[src/rtl/dac_axi_arbiter_if.sv]
// AXI4-Lite write channel (AW, W, B) between the DAC sample arbiter and the DAC slave.
interface dac_axi_arbiter_if;
    logic        AWVALID;
    logic [31:0] AWADDR;
    logic        AWREADY;
    logic        WVALID;
    logic [31:0] WDATA;
    logic [3:0]  WSTRB;
    logic        WREADY;
    logic        BVALID;
    logic        BREADY;

    modport master (
        output AWVALID, AWADDR, WVALID, WDATA, WSTRB, BREADY,
        input  AWREADY, WREADY, BVALID
    );

    modport slave (
        input  AWVALID, AWADDR, WVALID, WDATA, WSTRB, BREADY,
        output AWREADY, WREADY, BVALID
    );
endinterface

[src/rtl/dac_axi_arbiter.sv]
// Round-robin arbiter: one AXI4-Lite write per grant. REQ->DONE is 4 cycles plus slave delays.
// Holds AWVALID/WVALID until each ready is seen; a watchdog aborts after TIMEOUT cycles without B.
module dac_axi_arbiter #(
    parameter int          NREQ      = 4,
    parameter logic [31:0] BASE_ADDR = 32'h0000_0000,
    parameter int          TIMEOUT   = 64
) (
    input  logic                 CLK,
    input  logic                 RST,
    input  logic [NREQ-1:0]      REQ,
    input  logic [12*NREQ-1:0]   SAMPLE,
    output logic [NREQ-1:0]      GNT,
    output logic [NREQ-1:0]      DONE,
    output logic                 ERR,
    input  logic                 ERR_CLR,
    output logic                 BUSY,
    dac_axi_arbiter_if.master    axi
);
    localparam int         PW       = $clog2(NREQ);
    localparam logic [1:0] S_IDLE   = 2'd0;
    localparam logic [1:0] S_ADDR   = 2'd1;
    localparam logic [1:0] S_RESP   = 2'd2;
    localparam logic [1:0] S_FIN    = 2'd3;
    localparam logic [15:0] CNT_LAST = 16'(TIMEOUT - 1);

    logic [1:0]      state;
    logic [PW-1:0]   ptr;
    logic [PW-1:0]   own_q;
    logic [NREQ-1:0] gnt_q;
    logic [11:0]     smp_q;
    logic            aw_vld_q;
    logic            w_vld_q;
    logic [15:0]     cnt;
    logic            err_q;

    logic            win_found;
    logic [PW-1:0]   win_idx;
    logic [PW-1:0]   cand;

    // First requester after the last winner, wrapping modulo NREQ.
    always_comb begin
        win_found = 1'b0;
        win_idx   = '0;
        cand      = '0;
        for (int k = 1; k <= NREQ; k++) begin
            cand = PW'((int'(ptr) + k) % NREQ);
            if (!win_found && REQ[cand]) begin
                win_found = 1'b1;
                win_idx   = cand;
            end
        end
    end

    logic aw_hs;
    logic w_hs;
    logic addr_fin;
    logic timeout;

    assign aw_hs    = aw_vld_q & axi.AWREADY;
    assign w_hs     = w_vld_q & axi.WREADY;
    assign addr_fin = (!aw_vld_q || axi.AWREADY) && (!w_vld_q || axi.WREADY);
    // A handshake that finishes the phase in the last allowed cycle takes precedence over the abort.
    assign timeout  = (cnt >= CNT_LAST) &&
                      (((state == S_ADDR) && !addr_fin) || ((state == S_RESP) && !axi.BVALID));

    always_ff @(posedge CLK or negedge RST) begin
        if (!RST) begin
            state    <= S_IDLE;
            ptr      <= PW'(NREQ - 1);
            own_q    <= '0;
            gnt_q    <= '0;
            smp_q    <= '0;
            aw_vld_q <= 1'b0;
            w_vld_q  <= 1'b0;
            cnt      <= '0;
            err_q    <= 1'b0;
        end else begin
            if (timeout) begin
                err_q <= 1'b1;
            end else if (ERR_CLR) begin
                err_q <= 1'b0;
            end

            case (state)
                S_IDLE: begin
                    if (win_found) begin
                        gnt_q    <= {{(NREQ-1){1'b0}}, 1'b1} << win_idx;
                        own_q    <= win_idx;
                        smp_q    <= SAMPLE[12*int'(win_idx) +: 12];
                        aw_vld_q <= 1'b1;
                        w_vld_q  <= 1'b1;
                        cnt      <= '0;
                        state    <= S_ADDR;
                    end
                end
                S_ADDR: begin
                    cnt <= cnt + 16'd1;
                    if (aw_hs) aw_vld_q <= 1'b0;
                    if (w_hs)  w_vld_q  <= 1'b0;
                    if (timeout) begin
                        aw_vld_q <= 1'b0;
                        w_vld_q  <= 1'b0;
                        state    <= S_FIN;
                    end else if (addr_fin) begin
                        state <= S_RESP;
                    end
                end
                S_RESP: begin
                    cnt <= cnt + 16'd1;
                    if (axi.BVALID || timeout) begin
                        state <= S_FIN;
                    end
                end
                S_FIN: begin
                    gnt_q <= '0;
                    ptr   <= own_q;
                    state <= S_IDLE;
                end
                default: state <= S_IDLE;
            endcase
        end
    end

    assign GNT         = gnt_q;
    assign DONE        = (state == S_FIN) ? gnt_q : '0;
    assign BUSY        = (state != S_IDLE);
    assign ERR         = err_q;
    assign axi.AWVALID = aw_vld_q;
    assign axi.AWADDR  = BASE_ADDR;
    assign axi.WVALID  = w_vld_q;
    assign axi.WDATA   = {20'b0, smp_q};
    assign axi.WSTRB   = 4'hF;
    assign axi.BREADY  = (state == S_RESP);
endmodule

[src/flat_wrapper.sv]
// flat-port wrapper written by rule: the top's interface ports become plain ports
module dac_axi_arbiter_flat 
#(
    parameter int          NREQ      = 4,
    parameter logic [31:0] BASE_ADDR = 32'h0000_0000,
    parameter int          TIMEOUT   = 64
)
  (CLK, RST, REQ, SAMPLE, GNT, DONE, ERR, ERR_CLR, BUSY, axi_AWVALID, axi_AWADDR, axi_WVALID, axi_WDATA, axi_WSTRB, axi_BREADY, axi_AWREADY, axi_WREADY, axi_BVALID);
  dac_axi_arbiter_if axi_i ();
  input  logic CLK;
  input  logic RST;
  input  logic [NREQ-1:0] REQ;
  input  logic [12*NREQ-1:0] SAMPLE;
  output logic [NREQ-1:0] GNT;
  output logic [NREQ-1:0] DONE;
  output logic ERR;
  input  logic ERR_CLR;
  output logic BUSY;
  output wire logic [$bits(axi_i.AWVALID)-1:0] axi_AWVALID;
  output wire logic [$bits(axi_i.AWADDR)-1:0] axi_AWADDR;
  output wire logic [$bits(axi_i.WVALID)-1:0] axi_WVALID;
  output wire logic [$bits(axi_i.WDATA)-1:0] axi_WDATA;
  output wire logic [$bits(axi_i.WSTRB)-1:0] axi_WSTRB;
  output wire logic [$bits(axi_i.BREADY)-1:0] axi_BREADY;
  input wire logic [$bits(axi_i.AWREADY)-1:0] axi_AWREADY;
  input wire logic [$bits(axi_i.WREADY)-1:0] axi_WREADY;
  input wire logic [$bits(axi_i.BVALID)-1:0] axi_BVALID;
  assign axi_AWVALID = axi_i.AWVALID;
  assign axi_AWADDR = axi_i.AWADDR;
  assign axi_WVALID = axi_i.WVALID;
  assign axi_WDATA = axi_i.WDATA;
  assign axi_WSTRB = axi_i.WSTRB;
  assign axi_BREADY = axi_i.BREADY;
  assign axi_i.AWREADY = axi_AWREADY;
  assign axi_i.WREADY = axi_WREADY;
  assign axi_i.BVALID = axi_BVALID;
  dac_axi_arbiter #(.NREQ(NREQ), .BASE_ADDR(BASE_ADDR), .TIMEOUT(TIMEOUT)) u_core (.CLK(CLK), .RST(RST), .REQ(REQ), .SAMPLE(SAMPLE), .GNT(GNT), .DONE(DONE), .ERR(ERR), .ERR_CLR(ERR_CLR), .BUSY(BUSY), .axi(axi_i));
endmodule
[config.mk]
export PLATFORM = asap7
export DESIGN_NAME = dac_axi_arbiter_flat
export DESIGN_NICKNAME = d
export VERILOG_FILES = /design/src/rtl/dac_axi_arbiter_if.sv /design/src/rtl/dac_axi_arbiter.sv /design/src/flat_wrapper.sv
export SDC_FILE = /design/constraint.sdc
export NUM_CORES = 1
export LEC_CHECK = 0
export BUFFER_PORTS_ARGS = -buffer_cell BUFx2_ASAP7_75t_R
export CORE_ASPECT_RATIO = 1.2
export CORE_MARGIN = 1.5
export CORE_UTILIZATION = 40
export CORNER = TC
export DETAILED_ROUTE_END_ITERATION = 8
export GPL_TIMING_DRIVEN = 1
export PLACE_DENSITY = 0.68
export SLEW_MARGIN = 15
export SYNTH_ARGS = -nofsm -noshare
export SYNTH_HDL_FRONTEND = slang
export SYNTH_SLANG_ARGS = --single-unit
[constraint.sdc]
# times in ps, capacitances in fF
create_clock -name CLK -period 720 [get_ports CLK]
set_clock_uncertainty 5 [all_clocks]
set_input_delay 180 -clock CLK [delete_from_list [all_inputs] [get_ports CLK]]
set_output_delay 180 -clock CLK [all_outputs]
set_load 2 [all_outputs]
After elaboration in Yosys (flattened, before gate mapping)
Cells that the tools add are included.
{"block": "word_totals", "output_inout_bits": 81, "regBits": 41, "word_cells": 98, "inputBits": 58}
{"block": "classes", "addsub": 5, "order_cmp": 5, "n_bitwise": 2, "n_reduce_logical": 31, "mux": 35, "n_shift": 2, "n_mul": 1, "eq_ne": 8}
{"operator": "48-bit by 32-bit indexed part select with 12-bit output", "count": 1}
{"operator": "16-bit case mux with 2 select lines", "count": 1}
{"operator": "16-bit by 1-bit adder with 16-bit output, second input constant", "count": 1}
{"operator": "16-bit by 6-bit >= comparator with 1-bit output, second input constant", "count": 1}
{"operator": "16-bit 2-to-1 mux", "count": 1}
{"operator": "2-bit 2-to-1 mux", "count": 8}
{"operator": "1-bit 2-to-1 mux", "count": 15}
{"operator": "2-bit by 3-bit less-than comparator with 1-bit output, second input constant", "count": 4}
{"operator": "2-bit nonzero test", "count": 5}
{"operator": "3-bit by 1-bit inequality test with 1-bit output, second input constant", "count": 3}
{"operator": "3-bit AND reduction", "count": 3}
{"operator": "1-bit binary-select mux with 2-bit select", "count": 4}
{"operator": "4-bit 2-to-1 mux", "count": 2}
{"operator": "2-bit case mux with 4 select lines", "count": 1}
{"operator": "4-bit case mux with 2 select lines", "count": 1}
{"operator": "1-bit logical AND", "count": 7}
{"operator": "1-bit zero test", "count": 7}
{"operator": "2-bit AND reduction", "count": 3}
{"operator": "2-bit by 1-bit adder with 2-bit output, second input constant", "count": 2}
{"operator": "2-bit adder, second input constant", "count": 2}
{"operator": "2-bit equality test, second input constant", "count": 2}
{"operator": "1-bit logical OR", "count": 4}
{"operator": "2-bit by 2-bit multiplier with 4-bit output, first input constant", "count": 1}
{"operator": "2-bit by 1-bit inequality test with 1-bit output, second input constant", "count": 2}
{"operator": "6 further kinds", "count": 8}

Logic depth before layout (Yosys ltp)
Gate-level depths: netlist of the first run.
{"block": "depth", "ltp_word": 16, "depth_mapped": 7, "ltp_nobuf": 5}

Worst setup path after synthesis of the first run
OpenSTA, ideal clock, no wires.
{"block": "synth_path", "kind": "input to register", "from": "input REQ[3]", "to": "register u_core.smp_q[11]", "t_arrival_ps": 368.3, "stages": 6, "slack_ps": 326.9, "setup_ps": 19.7, "required_ps": 695.3, "n_path_buf": 1, "cell_sequence": "OR4x1 > AND3x1 > NAND2x1 > BUFx2 > AO221x1 > OA211x2"}
{"block": "synth_between", "elab_chain_cells": 14, "word_cells_on_any_way": 25, "cone_classes": "1 x mul; 1 x shift; 16 x mux; 7 x reduce/logical"}
{"item": "from (decl)", "line_no": "flat_wrapper.sv:12", "rtl": "input logic [NREQ-1:0] REQ;"}
{"item": "1-bit binary-select mux with 2-bit select", "line_no": "dac_axi_arbiter.sv:47", "rtl": "if (!win_found && REQ[cand]) begin"}
{"item": "1-bit 2-to-1 mux (implied by the code)", "line_no": "dac_axi_arbiter.sv:47"}
{"item": "1-bit 2-to-1 mux", "line_no": "dac_axi_arbiter.sv:47"}
{"item": "1-bit zero test", "line_no": "dac_axi_arbiter.sv:47"}
{"item": "1-bit logical AND", "line_no": "dac_axi_arbiter.sv:47"}
{"item": "1-bit 2-to-1 mux", "line_no": "dac_axi_arbiter.sv:47"}
{"item": "1-bit zero test", "line_no": "dac_axi_arbiter.sv:47"}
{"item": "1-bit logical AND", "line_no": "dac_axi_arbiter.sv:47"}
{"item": "1-bit 2-to-1 mux", "line_no": "dac_axi_arbiter.sv:47"}
{"item": "1-bit zero test", "line_no": "dac_axi_arbiter.sv:47"}
{"item": "1-bit logical AND", "line_no": "dac_axi_arbiter.sv:47"}
{"item": "2-bit 2-to-1 mux", "line_no": "dac_axi_arbiter.sv:47"}
{"item": "2-bit by 2-bit multiplier with 4-bit output", "line_no": "dac_axi_arbiter.sv:89", "rtl": "smp_q <= SAMPLE[12*int'(win_idx) +: 12];"}
{"item": "48-bit by 32-bit indexed part select with 12-bit output", "line_no": "dac_axi_arbiter.sv:89"}
{"item": "to (signal assigned)", "line_no": "dac_axi_arbiter.sv:89"}
{"item": "to (decl)", "line_no": "dac_axi_arbiter.sv:30", "rtl": "logic [11:0] smp_q;"}
Parallel ways exist; a longest one is shown, timed or not. The select of a mux whose other input is x is not followed.
A chain may end at the register's enable or synchronous reset.

Worst setup path in the final report of the first run
{"block": "layout_path", "from": "register u_core.state[1]", "to": "output DONE[0]"}
{"block": "layout_between", "elab_chain_cells": 2}
{"item": "from (decl)", "line_no": "dac_axi_arbiter.sv:26", "rtl": "logic [1:0] state;"}
{"item": "from (signal assigned)", "line_no": "dac_axi_arbiter.sv:68", "rtl": "state <= S_IDLE;"}
{"item": "from (signal assigned)", "line_no": "dac_axi_arbiter.sv:93", "rtl": "state <= S_ADDR;"}
{"item": "from (signal assigned)", "line_no": "dac_axi_arbiter.sv:103", "rtl": "state <= S_FIN;"}
{"item": "2-bit equality test", "line_no": "dac_axi_arbiter.sv:125", "rtl": "assign DONE = (state == S_FIN) ? gnt_q : '0;"}
{"item": "4-bit 2-to-1 mux", "line_no": "dac_axi_arbiter.sv:125"}
{"item": "to (decl)", "line_no": "flat_wrapper.sv:15", "rtl": "output logic [NREQ-1:0] DONE;"}
No other way between the ends.

==> results.py, run 1 <==
metrics = {
    "logic_synthesis": {
        "synth_largest_type_area_fraction": 0.369,
        "synthSimpleGateAreaFrac": 0.181,
        "seq_area_frac_synth": 0.369,
        "synth_compound_area_frac": 0.263,
        "synth_adder_area_share": 0,
        "synthXorXnorAreaFrac": 0.0152,
        "synthCells": 334,
        "syn_area_per_cell_um2": 0.126,
        "synth_comb_area_leader": "compound AO/OA/AOI/OAI gates",
        "ys_ff_latch": 41,
        "synth.largest_area_cell": "DFFASRHQNx1",
        "ys_warn_count": 1,
        "synth_cell_type_count": 33,
        "syn_area_um2": 42.1,
        "synth_top_cells_by_area": "DFFASRHQNx1 37%, BUFx2 12%, AO221x1 8.7%, AND2x2 5.8%, INVx1 3.9%",
    },
    "floorplan": {
        "dieArea_um2": 176,
        "ios": 139,
        "die_w_um": 12.4,
        "coreArea_um2": 103,
        "rows": 41,
        "start_util": 0.407,
        "dieHeight_um": 14.2,
    },
    "global_routing": {
        "grt_max_degree": 42,
        "grt_pass1_vias": 3036,
        "track_usage": 0.0672,
        "grt-ovfl-total": 0,
        "grt_first_pass_wirelength_mm": 1.52,
    },
    "outcome": {
        "status": "completed",
    },
    "route": {
        "routed_wl_um": 998,
        "avgRoutedWirePerCell_um": 1.89,
        "postRouteAntennaNets": 0,
        "dr_total_vias": 3315,
        "drcViolationCount": 0,
        "routed_via_density": 6.29,
        "initialDrtViolationCount": 102,
        "drtPass1Iterations": 4,
    },
    "setup_path": {
        "cp-end-kind": "primary output",
        "cp_top_family": "flip-flops",
        "start_kind": "register",
        "cp.required_ps": 535,
        "cp_cell_sequence": "OR2x2 -> NOR2x1 -> BUFx2",
        "crit_fanout": 13,
        "critPathBufInv": 1,
        "worstPathArrival_ps": 273,
        "cp_slowest_cell": "DFFASRHQNx1",
        "crit_type": "register to primary output",
        "cpPeakStageDelay_ps": 105,
    },
    "timing": {
        "worstMarginPinSlew_ps": 188,
        "fin_crit_sh": 0.636,
        "drv_slew": 0,
        "clock.fmax_ghz": 2.18,
        "hold_viol": 0,
        "fin_tns_setup_ps": 0,
        "final.min_clock_period_ps": 458,
        "rsz0062_at_grt": "no",
        "setup_violations": 0,
        "maxSlewHeadroom": 0.412,
        "fin_hold_ws_ps": 55.6,
    },
    "cells_and_area": {
        "antenna_cells": 0,
        "multi_input_area_um2": 19.3,
        "final_area_um2": 50.0,
        "fill_cells": 563,
        "syn_to_final_growth_pct": 18.7,
        "fin_cells": 527,
        "final_net_count": 502,
        "layout_common_cells": "83 x BUFx2, 52 x TIELOx1, 45 x TIEHIx1, 41 x DFFASRHQNx1, 38 x INVx1",
        "ff_latch_area_um2": 15.5,
        "drive_gt1_frac": 0.378,
        "mostFrequentLayoutCell": "BUFx2",
    },
    "min_path": {
        "hp-class": "register to register",
    },
    "job": {
        "cap_viol_max_count": 0,
    },
    "cts": {
        "h-tree-depth": 2,
        "cts_buffer_depth": 2,
        "clk_latency_ps": 57,
        "cts_resized": 0,
        "cts_tree": "built",
        "clk_pin_slew_ps": 25,
        "cts_buffers": 5,
        "cts_root_buffer": "BUFx4",
        "postCtsSetupBuffers": 0,
        "ctsHoldBuffers": 0,
        "cts_sinks": 41,
    },
    "placed_design": {
        "hpwl_um": 780,
        "portBuffers": 82,
        "placed_cells": 519,
        "dpl_cell_area_um2": 49.1,
        "gp_congestion": 0.492,
    },
    "pwr": {
        "vdd_ir_drop_max_uv": 2870,
        "power_leakage_nw": 32.1,
        "power_density_nw_per_um2": 7110,
    },
}
## where the power goes
group | switching [W] | internal [W]
Clock | 0.0000226 | 0.0000192
Sequential | 0.0000211 | 0.0000928
Combinational | 0.000106 | 0.0000936
## metrics by stage
step	total power (W)	utilization	setup slack, ps
floorplan	0.000285	-	327
global placement	0.000314	0.475	215
detailed placement	0.000316	0.475	211
CTS	0.000357	0.483	261
global route	0.000371	0.483	251
finish	0.000355	0.483	262
## cells by family (layout without fill, tap and decap cells)
family | Yosys count | in the layout
flip-flops | 41 | 41
XOR/XNOR | 4 | 4
other | 2 | 97
buffers and inverters | 112 | 128
AND/OR/NAND/NOR | 83 | 83
AO/OA/AOI/OAI | 92 | 92
## per-layer routing
metal	wire, µm	global-route usage
M2	354	0.153
M3	440	0.125
M4	132	0.0251
M5	70	0.0284
M6	0	0
M7	0	0
## path summary, 6_finish.rpt
kind | from | to | slack, ps | depth (start not counted)
min in group asynchronous | RST | u_core.smp_q[11] | 148 | 1
hold / removal | u_core.cnt[5] | u_core.cnt[5] | 56 | 1
max in group asynchronous | RST | u_core.ptr[0] | 478 | 1
setup reg to reg | u_core.state[1] | u_core.cnt[11] | 367 | 5
hold reg to reg | u_core.cnt[5] | u_core.cnt[5] | 56 | 1
setup / recovery | u_core.state[1] | DONE[0] | 262 | 3
## synthesized netlist by cell type (all sizes together)
cell type,number
INV,38
OR3,8
OR4,8
DFFASRHQN,41
AOI221,1
AND5,1
XNOR2,2
NOR2,10
AND4,3
OA22,1
AO221,25
BUF,74
AO32,6
AO21,14
OA211,14
AND2,28
OA222,1
OAI21,11
TIEHI,1
NAND2,12
OR5,1
AOI21,3
AND3,2
XOR2,2
OR2,9
NAND3,1
OA21,15
TIELO,1
AOI22,1
## cell type report
class	instances	share of cell area
clock buffers	7	0.0152
flip-flops and latches	41	0.311
repair buffers	82	0.120
multi-input cells	179	0.387
well taps	82	0.0479
inverters	38	0.0333
tie cells	97	0.0849
clock inverters	1	0.00146
## worst reg2reg max path: cells and delay by family, from the launching register on
kind	cells	stage delay [ps]
XOR/XNOR	1	34
AND/OR/NAND/NOR	3	142
AO/OA/AOI/OAI	1	52
flip-flops	1	105
## registers in the layout, indices dropped and copies added, names as in the netlist
name / count
u_core.cnt: 16
u_core.smp_q: 12
u_core.GNT: 4
u_core.own_q: 2
u_core.ptr: 2
u_core.state: 2
u_core.ERR: 1
u_core.axi.AWVALID: 1
u_core.axi.WVALID: 1
Note: power is estimated with default switching activity, not from simulation.
==> run 2, diff against run 1 <==
--- a/config.mk
+++ b/config.mk
@@ -5,6 +5,7 @@
 export SDC_FILE = /design/constraint.sdc
 export NUM_CORES = 1
 export LEC_CHECK = 0
+export ABC_AREA = 1
 export BUFFER_PORTS_ARGS = -buffer_cell BUFx2_ASAP7_75t_R
 export CORE_ASPECT_RATIO = 1.2
 export CORE_MARGIN = 1.5
@@ -12,7 +13,7 @@
 export CORNER = TC
 export DETAILED_ROUTE_END_ITERATION = 8
 export GPL_TIMING_DRIVEN = 1
-export PLACE_DENSITY = 0.68
+export PLACE_DENSITY = 0.66
 export SLEW_MARGIN = 15
 export SYNTH_ARGS = -nofsm -noshare
 export SYNTH_HDL_FRONTEND = slang
==> constraint.sdc (replaced) <==
# times in ps, capacitances in fF
create_clock -name CLK -period 440 [get_ports CLK]
set_clock_uncertainty 5 [all_clocks]
set_input_delay 110 -clock CLK [delete_from_list [all_inputs] [get_ports CLK]]
set_output_delay 110 -clock CLK [all_outputs]
set_load 2 [all_outputs]
==> run 2 against run 1 <==
Register-to-register slack worse by 330 ps; routed wire length up 10%; highest routed layer unchanged; combinational power rose to 3.3 times the previous value; final cell count up 23%; count of clock-buffer cells in the layout unchanged; power rose to 2.5 times the previous value; non-clock buffer count up 11; design area up 20%; largest power group unchanged.
==> results.py, run 2 <==
metrics = {
    "outcome": {
        "status": "completed",
    },
    "cells_and_area": {
        "layout_common_cells": "83 x BUFx2, 60 x INVx1, 52 x TIELOx1, 50 x OAI21x1",
        "largest_register_ffs": 16,
        "drive_gt1_frac": 0.271,
        "largest-register": "u_core.cnt",
        "mostFrequentLayoutCell": "BUFx2",
        "syn_to_final_growth_pct": 15.6,
        "antenna_cells": 0,
        "utilization": 0.475,
        "final_net_count": 614,
    },
    "logic_synthesis": {
        "seq_area_frac_synth": 0.300,
        "synthCells": 434,
        "syn_area_um2": 51.8,
        "synth-async-reset-ratio": 1.00,
        "yosysMostFrequentCell": "BUFx2",
        "synth_cell_type_count": 30,
        "synth_largest_type_area_fraction": 0.300,
        "ys.flop_type": "DFFASRHQNx1",
        "ys_warn_count": 1,
        "synth_common_cells": "61 x BUFx2, 60 x INVx1, 50 x OAI21x1",
        "syn_area_per_cell_um2": 0.119,
        "synth.largest_area_cell": "DFFASRHQNx1",
        "ys_ff_latch": 41,
        "synth_top_cells_by_area": "DFFASRHQNx1 30%, OAI21x1 11%, AOI21x1 10%, BUFx2 8.6%, NOR2x1 6.6%",
    },
    "route": {
        "route.m4.wl_um": 76,
        "dr_total_vias": 3710,
        "wirelength_m2_um": 381,
        "drcViolationCount": 0,
        "routed_via_density": 5.73,
        "initialDrtViolationCount": 44,
        "wl_m3_um": 550,
        "drtPass1Iterations": 4,
        "avgRoutedWirePerCell_um": 1.70,
        "postRouteAntennaNets": 0,
        "routed_wl_mm": 1.10,
    },
    "timing": {
        "fin_tns_setup_ps": 0,
        "worstMarginPinSlew_ps": 183,
        "maxSlewHeadroom": 0.428,
        "fin_crit_sh": 0.910,
        "drv_slew": 0,
        "fin_hold_ws_ps": 50.6,
        "final.min_clock_period_ps": 400,
        "hold_viol": 0,
        "setup_violations": 0,
        "rsz0062_at_grt": "no",
        "clock.fmax_ghz": 2.50,
    },
    "setup_path": {
        "cp_cell_sequence": "BUFx3 -> NAND2x2 -> OAI21x1 -> NAND2x1 -> NAND2x1 -> OAI21x1 -> NOR2x2 -> NOR2x2 -> NAND2x1 -> NOR2x1 -> NOR2x1 -> AOI21x1",
        "r2r_start": "u_core.ptr[0]",
        "cp.depth": 12,
        "cp_slowest_cell": "DFFASRHQNx1",
        "reg2reg_depth": 12,
        "cp_top_family": "simple AND/OR/NAND/NOR gates",
        "crit_type": "register to register",
        "worstPathArrival_ps": 436,
        "crit_fanout": 8,
        "critPathLaunch": "u_core.ptr[0]",
        "cp.required_ps": 475,
        "cp-endpoint": "u_core.smp_q[3]",
        "crit_top_cell": "NAND2x1",
        "reg2reg_to": "u_core.smp_q[3]",
        "cpPeakStageDelay_ps": 101,
        "critPathBufInv": 1,
        "regToRegSetupSlack_ps": 40,
        "start_kind": "register",
        "cp-end-kind": "register",
    },
    "global_routing": {
        "grt_pass1_vias": 3814,
        "grt_max_degree": 42,
        "grt_first_pass_wirelength_mm": 1.79,
        "grt-ovfl-total": 0,
        "track_usage": 0.0648,
    },
    "floorplan": {
        "rows": 45,
        "dieArea_um2": 207,
        "ios": 139,
        "dieHeight_um": 15.5,
        "start_util": 0.411,
        "coreArea_um2": 126,
        "die_w_um": 13.4,
    },
    "cts": {
        "clk_latency_ps": 57,
        "ctsHoldBuffers": 0,
        "cts_buffer_depth": 2,
        "h-tree-depth": 2,
        "clk_pin_slew_ps": 23,
        "cts_buffers": 5,
        "cts_root_buffer": "BUFx4",
        "cts_tree": "built",
        "cts_sinks": 41,
        "postCtsSetupBuffers": 0,
        "cts_resized": 0,
    },
    "pwr": {
        "power_leakage_nw": 38.9,
        "vdd_ir_drop_max_uv": 3490,
        "power_density_nw_per_um2": 15000,
    },
    "job": {
        "cap_viol_max_count": 0,
    },
    "placed_design": {
        "gp_congestion": 0.548,
        "hpwl_um": 936,
        "portBuffers": 82,
    },
    "min_path": {
        "hp-class": "register to register",
    },
}
-- run 2: cell types whose count changed after synthesis, moves of 22 or more --
cell | previous run | this run
AOI21x1 | 3 | 45
OAI21x1 | 11 | 50
NOR2x1 | 10 | 39
AO221x1 | 25 | 0
NAND2x1 | 12 | 36
INVx1 | 38 | 60
-- run 2: kinds of logic (layout without fill, tap and decap cells) --
family,Yosys count,after routing,synth area share
compound gates,125,125,0.275
xor+xnor,2,2,0.00620
buf+inv,138,166,0.186
flops,41,41,0.300
other cells,2,97,0.00169
simple gates,126,126,0.230
-- run 2: power breakdown --
group | switching [W] | total, W | leakage [nW] | internal [W]
logic | 0.000407 | 0.000648 | 31.3 | 0.000241
registers | 0.0000328 | 0.000184 | 6.67 | 0.000151
clock network | 0.0000355 | 0.0000668 | 0.981 | 0.0000313
-- run 2: area by class of cell --
cell class | instances | area [µm²]
tap | 90 | 2.62
timing repair buffer | 93 | 7.12
inverter | 65 | 2.96
multi-input combinational | 253 | 26.5
clock inverter | 1 | 0.0729
clock buffer | 7 | 0.758
tie | 97 | 4.24
sequential | 41 | 15.5
fill | 713 | 66.1
-- run 2: worst min path at each step --
stage                 endpoint        from  slack (ps)  cells after the start
floorplan           u_core.ERR  u_core.ERR          50                      1
global placement    u_core.ERR  u_core.ERR          52                      1
detailed placement  u_core.ERR  u_core.ERR          52                      1
CTS                 u_core.ERR  u_core.ERR          52                      1
global route        u_core.ERR     ERR_CLR          53                      2
finish              u_core.ERR  u_core.ERR          51                      1
-- run 2: metrics by stage --
stage	total power (W)	instance area, µm²	setup slack, ps	instances
2_1_floorplan	0.000791	55.9	87.9	529
3_3_place_gp	0.000834	59.0	40.2	639
3_5_place_dp	0.000840	59.0	36.0	639
4_1_cts	0.000907	59.8	37.5	647
5_1_grt	0.000944	59.8	23.3	647
6_report	0.000899	59.8	39.6	647
-- run 2: metal layers --
layer  track usage  share of wire
M2           0.125           0.35
M5          0.0302          0.084
M7               0              0
M6               0              0
M3           0.136           0.50
M4          0.0230          0.069
==> run 3, diff against run 2 <==
--- a/config.mk
+++ b/config.mk
@@ -5,15 +5,16 @@
 export SDC_FILE = /design/constraint.sdc
 export NUM_CORES = 1
 export LEC_CHECK = 0
-export ABC_AREA = 1
+export ABC_AREA = 0
 export BUFFER_PORTS_ARGS = -buffer_cell BUFx2_ASAP7_75t_R
+export CAP_MARGIN = 20
 export CORE_ASPECT_RATIO = 1.2
 export CORE_MARGIN = 1.5
 export CORE_UTILIZATION = 40
 export CORNER = TC
 export DETAILED_ROUTE_END_ITERATION = 8
 export GPL_TIMING_DRIVEN = 1
-export PLACE_DENSITY = 0.66
+export PLACE_DENSITY = 0.68
 export SLEW_MARGIN = 15
 export SYNTH_ARGS = -nofsm -noshare
 export SYNTH_HDL_FRONTEND = slang
==> run 3 against run 2 <==
Register-to-register slack improved by 71 ps; combinational power decreased by 47%; power shrank 34%; design area is 16% lower; worst hold slack lost 0.50 ps; critical path type is now register to primary output; utilization up 1.3 points; die area is 15% lower; largest cell class unchanged; critical endpoint is now DONE[3]; global-route usage increased by 0.36 points; fmax rose by 12%.
==> results.py, run 3 (synthesis results as in run 1) <==
metrics = {
    "timing": {
        "drv_slew": 0,
        "final.min_clock_period_ps": 358,
        "clock.fmax_ghz": 2.79,
        "setup_violations": 0,
        "fin_crit_sh": 0.814,
        "worstMarginPinSlew_ps": 155,
        "rsz0062_at_grt": "no",
        "maxSlewHeadroom": 0.517,
        "hold_viol": 0,
        "fin_tns_setup_ps": 0,
    },
    "setup_path": {
        "cp-endpoint": "DONE[3]",
        "cp-end-kind": "primary output",
        "crit_fanout": 13,
        "start_kind": "register",
        "r2r_start": "u_core.state[1]",
        "reg2reg_depth": 6,
        "critPathLaunch": "u_core.state[1]",
        "cp.required_ps": 325,
        "regToRegSetupSlack_ps": 111,
        "reg2reg_to": "u_core.cnt[11]",
        "crit_type": "register to primary output",
        "worstPathArrival_ps": 243,
    },
    "route": {
        "drtPass1Iterations": 4,
        "postRouteAntennaNets": 0,
        "drcViolationCount": 0,
        "routed_via_density": 6.28,
        "initialDrtViolationCount": 122,
        "dr_total_vias": 3348,
        "routed_wl_mm": 1.02,
        "avgRoutedWirePerCell_um": 1.92,
    },
    "pwr": {
        "vdd_ir_drop_max_uv": 5700,
        "power_leakage_nw": 32.8,
        "power_density_nw_per_um2": 11700,
        "p_sw_frac": 0.419,
        "share_clk_of_total_power": 0.117,
        "combinationalPowerShare": 0.585,
        "sequentialPowerShare": 0.299,
        "total_power_w": 0.000591,
        "p_int_w": 0.000343,
        "power_switching_w": 0.000248,
    },
    "cts": {
        "cts_buffers": 5,
        "cts_tree": "built",
        "ctsHoldBuffers": 0,
        "cts_buffer_depth": 2,
        "clk_pin_slew_ps": 26,
        "h-tree-depth": 2,
        "clk_latency_ps": 57,
        "cts_root_buffer": "BUFx4",
        "cts_resized": 0,
        "cts_sinks": 41,
        "postCtsSetupBuffers": 0,
    },
    "floorplan": {
        "start_util": 0.407,
        "rows": 41,
        "dieHeight_um": 14.2,
        "coreArea_um2": 103,
        "die_w_um": 12.4,
        "ios": 139,
        "dieArea_um2": 176,
    },
    "global_routing": {
        "grt-ovfl-total": 0,
        "grt_max_degree": 28,
        "track_usage": 0.0684,
        "grt_first_pass_wirelength_mm": 1.55,
        "grt_pass1_vias": 3151,
    },
    "cells_and_area": {
        "antenna_cells": 0,
        "final_net_count": 508,
        "syn_to_final_growth_pct": 20.0,
        "layout_common_cells": "83 x BUFx2, 52 x TIELOx1, 45 x TIEHIx1, 41 x DFFASRHQNx1, 38 x INVx1",
        "utilization": 0.488,
        "largest_register_ffs": 16,
        "mostFrequentLayoutCell": "BUFx2",
        "drive_gt1_frac": 0.386,
        "largest-register": "u_core.cnt",
    },
    "placed_design": {
        "portBuffers": 82,
        "gp_congestion": 0.496,
        "hpwl_um": 803,
    },
    "outcome": {
        "status": "completed",
    },
    "min_path": {
        "hp-class": "primary input to asynchronous set/reset pin",
    },
    "job": {
        "cap_viol_max_count": 0,
    },
}
run 3: cell types whose count changed in the layout (fill, tap and decap cells not counted), moves of 4 or more:
cell | before | now
OAI21x1 | 50 | 11
OA211x2 | 0 | 14
NAND2x2 | 6 | 0
OA21x2 | 4 | 15
NOR2x1 | 39 | 10
INVx1 | 60 | 38
AO32x1 | 12 | 6
OR3x1 | 4 | 8
NAND2x1 | 36 | 12
NOR2x2 | 7 | 0
OR4x2 | 0 | 4
AOI21x1 | 45 | 3
OR2x2 | 1 | 9
AO221x1 | 0 | 25
run 3: worst min path at each step:
stage                  endpoint  slack (ps)
4_1_cts         u_core.smp_q[9]          51
5_1_grt         u_core.smp_q[9]          49
3_3_place_gp      u_core.cnt[5]          56
2_1_floorplan     u_core.cnt[5]          53
6_report       u_core.smp_q[10]          50
3_5_place_dp      u_core.cnt[5]          57
run 3: final cells by class:
cell class,instances,area [µm²]
Timing Repair Buffer,88,6.50
Inverter,38,1.66
Clock buffer,7,0.758
Tie cell,97,4.24
Multi-Input combinational cell,179,19.3
Tap cell,82,2.39
Fill cell,572,52.9
Clock inverter,1,0.0729
Sequential cell,41,15.5
run 3: through the flow:
stage          cells  cell area, µm²  worst slack (ps)  hold slack, ps
6_report         533            50.5              82.1            50.1
2_1_floorplan    429            46.2               117            53.1
5_1_grt          533            50.5              69.9            49.3
3_3_place_gp     525            49.7              81.1            56.4
4_1_cts          533            50.5              80.8            50.6
3_5_place_dp     525            49.7              78.5            57.2
run 3: per-layer routing:
metal  vias to the layer above  routed length, µm  global-route usage
M1                        1236                  -                   -
M6                           0                  0                   0
M5                           0                 65              0.0268
M3                         275                470               0.134
M4                          76                132              0.0237
M7                           -                  0                   0
M2                        1761                355               0.151
run 3: critical path, cell delays in order, from the launching register on:
cell and delay, ps:
DFFASRHQNx1 58, BUFx3 33, OR2x2 50, NOR2x1 17, BUFx2 25
run 3: power groups by stage:
stage	registers, W	logic, W	clock network [W]
floorplan	0.000176	0.000291	0
global placement	0.000179	0.000342	0
detailed placement	0.000180	0.000345	0
CTS	0.000177	0.000346	0.0000698
global route	0.000179	0.000364	0.0000733
finish	0.000176	0.000345	0.0000689
